### src/rtl/cia_pkg.sv
// Shared definitions for the serial multi-limb adder built on the 8-bit cia adder.
package cia_pkg;

    localparam int unsigned LIMB_W = 8;

    typedef enum logic [1:0] {
        IDLE = 2'd0,
        RUN  = 2'd1,
        DONE = 2'd2
    } state_t;

    // Counter width for n limbs, never narrower than one bit.
    function automatic int unsigned clog2(input int unsigned n);
        int unsigned w;
        w = 0;
        while ((32'd1 << w) < n) begin
            w = w + 1;
        end
        return (w == 0) ? 1 : w;
    endfunction

endpackage

### src/rtl/cia.sv
// 8-bit carry-increment adder: low nibble ripples, high nibble picks sum or sum+1.
module cia (
    input  logic [7:0] a,
    input  logic [7:0] b,
    input  logic       cin,
    output logic [7:0] s,
    output logic       cout
);

    logic [4:0] lo;
    logic [4:0] hi0;
    logic [4:0] hi1;

    assign lo  = {1'b0, a[3:0]} + {1'b0, b[3:0]} + 5'(cin);
    assign hi0 = {1'b0, a[7:4]} + {1'b0, b[7:4]};
    assign hi1 = hi0 + 5'd1;

    assign s[3:0]          = lo[3:0];
    assign {cout, s[7:4]}  = lo[4] ? hi1 : hi0;

endmodule

### src/rtl/cia_serial_add.sv
// Wide adder that feeds the 8-bit cia one limb per cycle, LSB limb first.
// Optional subtract mode (in_sub port) is enabled with CIA_SERIAL_SUB_EN.
module cia_serial_add
    import cia_pkg::*;
#(
    parameter int unsigned NLIMBS = 4
) (
    input  logic                     clk,
    input  logic                     rst,
    input  logic                     in_valid,
    output logic                     in_ready,
    input  logic [LIMB_W*NLIMBS-1:0] in_a,
    input  logic [LIMB_W*NLIMBS-1:0] in_b,
    input  logic                     in_cin,
`ifdef CIA_SERIAL_SUB_EN
    input  logic                     in_sub,
`endif
    output logic                     out_valid,
    input  logic                     out_ready,
    output logic [LIMB_W*NLIMBS-1:0] out_sum,
    output logic                     out_cout
);

    localparam int unsigned W     = LIMB_W * NLIMBS;
    localparam int unsigned CNT_W = clog2(NLIMBS);

    state_t             state;
    logic [W-1:0]       a_sh;
    logic [W-1:0]       b_sh;
    logic [W-1:0]       sum_sh;
    logic [W-1:0]       sum_nxt;
    logic               carry;
    logic [CNT_W-1:0]   cnt;
    logic [LIMB_W-1:0]  s8;
    logic               cout8;
    logic               load_sub;

    cia u_cia (
        .a    (a_sh[LIMB_W-1:0]),
        .b    (b_sh[LIMB_W-1:0]),
        .cin  (carry),
        .s    (s8),
        .cout (cout8)
    );

`ifdef CIA_SERIAL_SUB_EN
    assign load_sub = in_sub;
`else
    assign load_sub = 1'b0;
`endif

    assign in_ready = (state == IDLE);

    // New limb enters at the top so the LSB limb ends up at bit 0 after NLIMBS shifts.
    assign sum_nxt = (sum_sh >> LIMB_W) | (W'(s8) << (W - LIMB_W));

    always_ff @(posedge clk) begin
        if (rst) begin
            state     <= IDLE;
            out_valid <= 1'b0;
            out_sum   <= '0;
            out_cout  <= 1'b0;
            carry     <= 1'b0;
            cnt       <= '0;
            a_sh      <= '0;
            b_sh      <= '0;
            sum_sh    <= '0;
        end else begin
            case (state)
                IDLE: begin
                    if (in_valid) begin
                        a_sh  <= in_a;
                        b_sh  <= load_sub ? ~in_b : in_b;
                        carry <= load_sub | in_cin;
                        cnt   <= '0;
                        state <= RUN;
                    end
                end
                RUN: begin
                    sum_sh <= sum_nxt;
                    carry  <= cout8;
                    a_sh   <= a_sh >> LIMB_W;
                    b_sh   <= b_sh >> LIMB_W;
                    cnt    <= cnt + CNT_W'(1);
                    if (cnt == CNT_W'(NLIMBS - 1)) begin
                        state     <= DONE;
                        out_valid <= 1'b1;
                        out_sum   <= sum_nxt;
                        out_cout  <= cout8;
                    end
                end
                DONE: begin
                    if (out_ready) begin
                        state     <= IDLE;
                        out_valid <= 1'b0;
                    end
                end
                default: begin
                    state     <= IDLE;
                    out_valid <= 1'b0;
                end
            endcase
        end
    end

endmodule
### config.mk
export PLATFORM = asap7
export DESIGN_NAME = cia_serial_add
export DESIGN_NICKNAME = d
export VERILOG_FILES = /design/src/rtl/cia_pkg.sv /design/src/rtl/cia.sv /design/src/rtl/cia_serial_add.sv
export SDC_FILE = /design/constraint.sdc
export NUM_CORES = 1
export LEC_CHECK = 0
export BUFFER_PORTS_ARGS = -buffer_cell BUFx2_ASAP7_75t_R
export CAP_MARGIN = 15
export CORE_UTILIZATION = 45
export CORNER = TC
export CTS_CLUSTER_DIAMETER = 40
export CTS_CLUSTER_SIZE = 10
export DETAILED_ROUTE_END_ITERATION = 12
export HOLD_SLACK_MARGIN = 10.0
export MAX_ROUTING_LAYER = M5
export PLACE_DENSITY = 0.69
export SLEW_MARGIN = 15
export SYNTH_ARGS = -nofsm -noshare
export SYNTH_HDL_FRONTEND = slang
export SYNTH_SLANG_ARGS = --single-unit
export TNS_END_PERCENT = 50
### constraint.sdc
# times in ps, capacitances in fF
create_clock -name clk -period 320 [get_ports clk]
set_clock_uncertainty 20 [all_clocks]
set_input_delay 48 -clock clk [delete_from_list [all_inputs] [get_ports clk]]
set_output_delay 48 -clock clk [all_outputs]
set_load 2 [all_outputs]
==> flow_summary.ini, run 1 <==
[synth]
yosys_warnings = 1
yosysSeqAreaShare = 0.4375
synthCells = 594
synth_fp_nets = 668
synth_top_cell_by_area = DFFHQNx1
synth_area_leaders = DFFHQNx1 (44%), OA211x2 (15%), AOI211x1 (10%)
synth_top_area_share = 0.4375
syn_avg_cell_area_um2 = 0.1425
ys_ff_latch = 127
syn_area_um2 = 84.65
synth_cell_types = 33

[pwr]
total_power_mw = 1.241
powerDensity_nw_per_um2 = 11340
vdd_drop_max_mv = 3.653
power_leakage_nw = 95.15

[placement]
placed_area_um2 = 94.07
hpwl_um = 1117
place.gp.congestion = 0.5691
dp_cells = 775
numPortBuffers = 103

[outcome]
violations = negative setup slack
run_status = finished, violations left

[grt]
grt_pass1_vias = 6040
grt_max_degree = 56
use_m2 = 0.1877
grt.busiest_layer = M2
grt_remaining_overflow = 0
grtUsagem4 = 0.03078
grt_pass1_wl_um = 2789
use_m3 = 0.1789
grt_use_total = 0.1139

[clock_network]
clock_sinks = 127
clkLatencyLatePin_ps = 84
cts_tree = done
cts_buffer_depth = 2
clk_pin_slew_ps = 14
numCtsBuffers = 17
cts-root-buf = BUFx4
htree_levels = 4

[worst_setup_path]
critical_path.top_delay_family = adder cells
crit_path_frequent_cell = FAx1
worstSetupPathType = reg -> reg
endpoint_kind = register
cp_cell_sequence = INVx2 > FAx1 > INVx1 > FAx1 > BUFx3 > OA21x2 > MAJx2 > FAx1 > XNOR2x2 > OR2x2 > OA211x2
critPathArrivalTime_ps = 420
path_buf_inv = 3
slowest_stage = DFFHQNx1
crit_required_ps = 376
cp_max_fo = 3
cp_slowest_stage_delay_ps = 56
worstSetupStartpointType = register

[timing]
rsz0062_at_grt = yes
fin_setup_tns_ps = -329.4
tightest_slew_ps = 183.1
slew_viol_final = 0
fin_crit_ps = 364.2
setup_ws_ps = -44.24
hold_viol = 0
finalSetupViolations = 14
fmax_mhz = 2745
period_share = 1.138
slew_headroom = 0.4279

[worst_hold_path]
hp-class = in -> reg

[floorplanning]
io_pins = 104
dieArea_um2 = 247.0
die_h_um = 15.72
core_area_um2 = 184.4
rows = 50
start_util = 0.4590
die_width_um = 15.72

[drt]
wl_m4_um = 133
viasPerCell = 6.597
drt_first_pass_iters = 4
drc = 0
route.m3.wl_um = 851
drt-m2-wl_um = 668
wire_per_inst_um = 1.808
vias = 6214
ant_nets = 0
detail_route.iter0.violations = 118
wirelength_um = 1703

[finish]
drive_gt1_frac = 0.5439
fin_cells = 942
diodes = 0
fin_area_um2 = 109.4
nets = 903
area_delta_synth_final_pct = 29.26

[flow_run]
drv_cap = 0
==> timing repair <==
| action | 4_1_cts | 5_1_grt |
|---|---|---|
| setup buffers | 1 | 0 |
| pin swaps | 5 | 3 |
| gates resized for setup | 4 | 0 |
| endpoints found under the hold margin | 67 | 4 |
| endpoints found under the setup margin | 15 | 15 |
| cloned | 0 | 0 |
| hold buffers | 132 | 2 |
==> layout by cell type, fill, tap and decap left out, types with 5 or more instances in the layout <==
| cell type | count |
|---|---|
| OA211x2 | 107 |
| FAx1 | 5 |
| BUFx6f | 9 |
| AO32x1 | 17 |
| BUFx2 | 244 |
| BUFx3 | 20 |
| AO21x1 | 5 |
| BUFx10 | 21 |
| AOI211x1 | 50 |
| NAND2x1 | 99 |
| DFFHQNx1 | 124 |
| INVx1 | 69 |
| XNOR2x2 | 7 |
| AND2x2 | 19 |
==> worst reg2reg max path: cells and delay by family (launching register included) <==
family	cells	stage delay, ps
flip-flops	1	56
AO/OA/AOI/OAI	2	59
buffers and inverters	3	59
AND/OR/NAND/NOR	1	23
XOR/XNOR	1	42
adder cells (fa/ha/maj)	4	97
==> metrics by stage <==
stage / util / hold WS, ps / setup WS, ps
after global routing: 0.5933 / 11.34 / -57.05
after CTS: 0.5925 / 10.08 / -43.67
after global placement: 0.5100 / 37.06 / -38.85
after detailed placement: 0.5100 / 37.04 / -44.32
after floorplan: - / 35.42 / -46.53
final: 0.5933 / 13.22 / -44.24
==> power by group <==
part	switching, mW	internal (mW)	leakage, nW	total [mW]
clock network	0.182	0.330	7.74	0.512
logic	0.0906	0.107	58.8	0.198
registers	0.0229	0.509	28.6	0.531
total	0.295	0.946	95.2	1.24
==> state kept, by name (all words and copies together), names as in the netlist <==
| name | cells |
|---|---|
| sum_sh | 24 |
| state | 2 |
| out_valid | 1 |
| out_sum | 32 |
| out_cout | 1 |
| cnt | 2 |
| a_sh | 32 |
| b_sh | 32 |
| carry | 1 |
==> path summary, 6_finish.rpt <==
check                                   end      from  cells past startpoint  slack [ps]
worst min-delay path                  carry       rst                      3          13
worst max-delay path            out_sum[29]   b_sh[0]                     11         -44
worst min register to register     b_sh[13]  b_sh[13]                      1          37
worst max register to register  out_sum[29]   b_sh[0]                     11         -44
==> cell usage after synthesis <==
master	n
AND2x2	20
AND2x4	1
AND3x1	2
AND3x4	1
AO21x1	5
AO221x1	1
AO22x1	1
AO32x1	17
AOI211x1	50
AOI21x1	1
BUFx12f	1
BUFx2	40
BUFx3	5
BUFx4f	4
BUFx6f	1
DFFHQNx1	127
FAx1	5
INVx1	72
INVx3	1
MAJx2	3
NAND2x1	99
NAND2x2	1
NOR2x1	2
OA211x2	107
OA21x2	4
OA222x2	1
OA22x2	1
OAI21x1	2
OR2x2	4
OR3x1	4
XNOR2x1	2
XNOR2x2	7
XOR2x2	2
==> routing by layer <==
metal	up-vias	part of all wire
M1	2524	-
M2	3340	0.39
M3	286	0.50
M4	64	0.078
M5	0	0.029
M6	0	0
M7	-	0
==> kinds of logic after synthesis <==
logic type	after synthesis	synth area share
adders and majority gates	8	0.01671
buffers and inverters	124	0.08801
DFF	127	0.4375
xor gates and xnor gates	11	0.02118
and+or+nand+nor	134	0.1412
AOI/OAI and AO/OA	190	0.2954
==> final cells by class <==
class,instances,area (um^2)
Timing Repair Buffer,267,20.54
Tap cell,100,2.916
Inverter,73,3.266
Multi-Input combinational cell,343,40.23
Sequential cell,127,37.08
Clock inverter,2,0.1458
Clock buffer,30,5.249
Fill cell,849,75.01
(Power assumes the default switching activity.)
==> run 2: changes to the inputs <==
--- a/config.mk
+++ b/config.mk
@@ -15,8 +15,9 @@
 export HOLD_SLACK_MARGIN = 10.0
 export MAX_ROUTING_LAYER = M5
 export PLACE_DENSITY = 0.69
+export RECOVER_POWER = 25
 export SLEW_MARGIN = 15
 export SYNTH_ARGS = -nofsm -noshare
 export SYNTH_HDL_FRONTEND = slang
 export SYNTH_SLANG_ARGS = --single-unit
-export TNS_END_PERCENT = 50
+export TNS_END_PERCENT = 100
==> flow_summary.ini, run 2 (same netlist as run 1, synthesis figures left out) <==
[timing]
fin_setup_tns_ps = -337.2
period_share = 1.140
slew_viol_final = 0
finalSetupViolations = 13
slew_headroom = 0.3804
hold_viol = 0
tightest_slew_ps = 198.3
fin_crit_ps = 364.8
rsz0062_at_grt = yes
setup_ws_ps = -44.76
fmax_mhz = 2741

[grt]
grt_pass1_vias = 6255
grt_use_total = 0.1153
grt_remaining_overflow = 0
grt_pass1_wl_um = 2868
grt_max_degree = 51

[clock_network]
cts-root-buf = BUFx4
cts_tree = done
clock_sinks = 127
cts_buffer_depth = 2
numCtsBuffers = 17
clk_pin_slew_ps = 15
clkLatencyLatePin_ps = 84
htree_levels = 4

[floorplanning]
die_width_um = 15.72
dieArea_um2 = 247.0
io_pins = 104
core_area_um2 = 184.4
die_h_um = 15.72
start_util = 0.4590
rows = 50

[pwr]
vdd_drop_max_mv = 4.519
power_leakage_nw = 97.82
powerDensity_nw_per_um2 = 11550

[worst_setup_path]
worstSetupPathType = reg -> reg
cp_slowest_stage_delay_ps = 54
path_buf_inv = 3
startpoint = a_sh[0]
critical_path.top_delay_family = adder cells
crit_path_frequent_cell = FAx1
cp_cell_sequence = INVx1 > FAx1 > INVx1 > FAx1 > BUFx3 > OA21x2 > MAJx2 > FAx1 > XNOR2x2 > OR2x2 > OA211x2
cp_max_fo = 3
slowest_stage = DFFHQNx1
r2r_start = a_sh[0]
endpoint_kind = register
critPathArrivalTime_ps = 420
worstSetupStartpointType = register
crit_required_ps = 375

[drt]
viasPerCell = 6.554
wirelength_um = 1735
detail_route.iter0.violations = 181
wire_per_inst_um = 1.807
vias = 6292
drt_first_pass_iters = 4
drc = 0
ant_nets = 0

[placement]
dp_cells = 775
placed_area_um2 = 93.95
post-place-ws_ps = -43.73
place.gp.congestion = 0.6020
hpwl_um = 1126
numPortBuffers = 103

[finish]
fin_area_um2 = 112.0
area_delta_synth_final_pct = 32.33
drive_gt1_frac = 0.5512
finalCoreUtilization = 0.6074
nets = 921
diodes = 0
final_cell_mix = BUFx2 (254), DFFHQNx1 (124), OA211x2 (107)
layout_commonest_cell = BUFx2
reg_top3 = a_sh (32), b_sh (32), out_sum (32)
fin_cells = 960

[worst_hold_path]
hp-class = in -> reg
holdCritStartpoint = in_a[11]

[outcome]
violations = negative setup slack
run_status = finished, violations left

[flow_run]
drv_cap = 0
[run 2: final cells by class]
cell class	count	area (um^2)
Inverter	73	3.222
Clock inverter	12	2.143
Multi-Input combinational cell	343	40.23
Sequential cell	127	37.08
Timing Repair Buffer	285	21.75
Clock buffer	20	4.680
Tap cell	100	2.916
Fill cell	840	72.42
[run 2: through the flow]
| step | total power [mW] | hold slack (ps) |
|---|---|---|
| floorplan | 0.6757 | 35.42 |
| finish | 1.294 | 15.19 |
| detailed placement | 0.7114 | 37.12 |
| global placement | 0.7095 | 37.05 |
| global route | 1.324 | 11.89 |
| CTS | 1.296 | 10.18 |
[run 2: where the power goes]
group          switching [mW]  total [mW]  internal [mW]
Sequential             0.0228       0.530          0.507
Combinational          0.0914       0.200          0.109
Clock                   0.228       0.564          0.336
Total                   0.342        1.29          0.952
[run 2: repair_timing]
item,4_1_cts,5_1_grt
setup buffers,2,1
endpoints found under the hold margin,70,2
pin swaps,3,1
setup endpoints to repair,12,13
hold buffers,148,2
resized for setup,3,0
[run 2: worst min-delay path, delay by kind of cell]
family	cells	cell delay, ps
buf+inv	2	32
compound gates	2	39
simple gates	1	11
[run 2: final timing paths]
check	to	slack (ps)	cells past startpoint
hold reg to reg	b_sh[15]	38	1
setup / recovery	out_sum[29]	-45	11
setup reg to reg	out_sum[29]	-45	11
hold / removal	a_sh[11]	15	5
[run 2: layer usage]
metal	wire length [um]	up-vias	global-route usage
M1	-	2560	-
M2	650	3367	0.1799
M3	913	304	0.1937
M4	119	61	0.03046
M5	51	0	0.02417
M6	0	0	-
M7	0	-	-
==> run 3: changes to the inputs <==
--- a/config.mk
+++ b/config.mk
@@ -5,16 +5,16 @@
 export SDC_FILE = /design/constraint.sdc
 export NUM_CORES = 1
 export LEC_CHECK = 0
-export BUFFER_PORTS_ARGS = -buffer_cell BUFx2_ASAP7_75t_R
 export CAP_MARGIN = 15
 export CORE_UTILIZATION = 45
 export CORNER = TC
 export CTS_CLUSTER_DIAMETER = 40
 export CTS_CLUSTER_SIZE = 10
 export DETAILED_ROUTE_END_ITERATION = 12
+export DONT_BUFFER_PORTS = 1
 export HOLD_SLACK_MARGIN = 10.0
 export MAX_ROUTING_LAYER = M5
-export PLACE_DENSITY = 0.69
+export PLACE_DENSITY = 0.63
 export RECOVER_POWER = 25
 export SLEW_MARGIN = 15
 export SYNTH_ARGS = -nofsm -noshare
==> flow_summary.ini, run 3 (same netlist as run 1, synthesis figures left out) <==
[pwr]
total_power_mw = 1.284
powerDensity_nw_per_um2 = 11720
power_leakage_nw = 94.51
seqPwrFrac = 0.413
swShare = 0.2626
internal_power_uw = 947.0
p_switching_uw = 337.3
p_comb_frac = 0.170
p_clk_frac = 0.417
vdd_drop_max_mv = 4.081

[timing]
slew_headroom = 0.4518
rsz0062_at_grt = yes
finalSetupViolations = 15
slew_viol_final = 0
fmax_mhz = 2760
hold_viol = 0
setup_ws_ps = -42.35
fin_crit_ps = 362.4
tightest_slew_ps = 175.4
period_share = 1.132
whs_ps = 13.34
fin_setup_tns_ps = -325.5

[floorplanning]
die_h_um = 15.72
io_pins = 104
core_area_um2 = 184.4
dieArea_um2 = 247.0
die_width_um = 15.72
rows = 50
start_util = 0.4590

[clock_network]
cts_tree = done
clock_sinks = 127
cts-root-buf = BUFx4
clk_pin_slew_ps = 15
htree_levels = 4
numCtsBuffers = 17
cts_buffer_depth = 2
clkLatencyLatePin_ps = 83

[drt]
detail_route.iter0.violations = 204
wl_m4_um = 123
drt-m2-wl_um = 653
wire_per_inst_um = 1.905
wirelength_um = 1777
drc = 0
vias = 6228
route.m3.wl_um = 940
drt_first_pass_iters = 4
viasPerCell = 6.675
ant_nets = 0

[finish]
reg_top3 = a_sh (32), b_sh (32), out_sum (32)
diodes = 0
seq_area_um2 = 37.08
area_delta_synth_final_pct = 29.50
nets = 894
fin_cells = 933
drive_gt1_frac = 0.5378
multi_input_area_um2 = 40.17
layout_commonest_cell = BUFx2
final_cell_mix = BUFx2 (225), DFFHQNx1 (124), OA211x2 (107)
fillers = 848

[worst_setup_path]
critPathArrivalTime_ps = 417
crit_path_frequent_cell = FAx1
cp_max_fo = 3
worstSetupStartpointType = register
cp_slowest_stage_delay_ps = 58
crit_required_ps = 375
worstSetupPathType = reg -> reg
endpoint_kind = register
cp_cell_sequence = INVx2 > FAx1 > INVx1 > FAx1 > BUFx3 > OA21x2 > MAJx2 > FAx1 > XNOR2x2 > OR2x2 > OA211x2
slowest_stage = DFFHQNx1

[grt]
grt_remaining_overflow = 0
grt_use_total = 0.1064
grt_pass1_vias = 5510
grt_pass1_wl_um = 2599
grt_max_degree = 70

[placement]
dp_cells = 672
place.gp.congestion = 0.5675
post-place-ws_ps = -42.99
numPortBuffers = 0
hpwl_um = 1100

[outcome]
run_status = finished, violations left
violations = negative setup slack

[worst_hold_path]
hp-class = in -> reg

[flow_run]
drv_cap = 0
[run 3: cell count changes in the layout (fill, tap and decap cells not counted), moves of 2 or more]
cell	before	now
INVx5	2	4
BUFx3	23	25
BUFx8	0	2
BUFx6f	7	5
BUFx2	254	225
[run 3: power groups by stage]
stage / registers [mW] / clock network (mW) / logic (mW)
floorplan: 0.543 / 0 / 0.133
detailed placement: 0.544 / 0 / 0.145
global route: 0.531 / 0.554 / 0.229
global placement: 0.544 / 0 / 0.144
CTS: 0.530 / 0.538 / 0.194
finish: 0.530 / 0.536 / 0.219
[run 3: critical path: cells and delay by family, from the launching register on]
kind            cells  cell delay [ps]
flops               1               58
simple gates        1               23
buf+inv             3               58
compound gates      2               59
xor+xnor            1               41
fa+ha+maj           4               95
[run 3: what timing repair did]
action                                  CTS  global route
cloned                                    0             1
hold endpoints to repair                 71            71
endpoints found under the setup margin   11            51
pin swaps                                 4             8
hold buffers                            144            80
setup buffers                             1             3
[run 3: layer usage]
metal / global-route usage / share of wire
M2: 0.1689 / 0.37
M3: 0.1670 / 0.53
M4: 0.03159 / 0.069
M5: 0.03133 / 0.033
M6: - / 0
M7: - / 0
[run 3: final timing paths]
check / start / end / slack, ps / cells after the start
max reg2reg: b_sh[0] / out_sum[29] / -42 / 11
min reg2reg: b_sh[14] / b_sh[14] / 37 / 1
min: rst / out_sum[31] / 13 / 3
max: b_sh[0] / out_sum[29] / -42 / 11
[run 3: final cells by class]
cell class,instances,share of cell area
multi-input cells,343,0.3664
flip-flops and latches,127,0.3382
repair buffers,258,0.1841
clock buffers,21,0.04123
inverters,73,0.02953
well taps,100,0.02660
clock inverters,11,0.01396
[run 3: metrics by stage]
step / instance area (um^2) / utilization
after detailed placement: 86.39 / 0.4684
final: 109.6 / 0.5944
after CTS: 103.1 / 0.5591
after global routing: 109.6 / 0.5944
after floorplan: 84.68 / -
after global placement: 86.39 / 0.4684
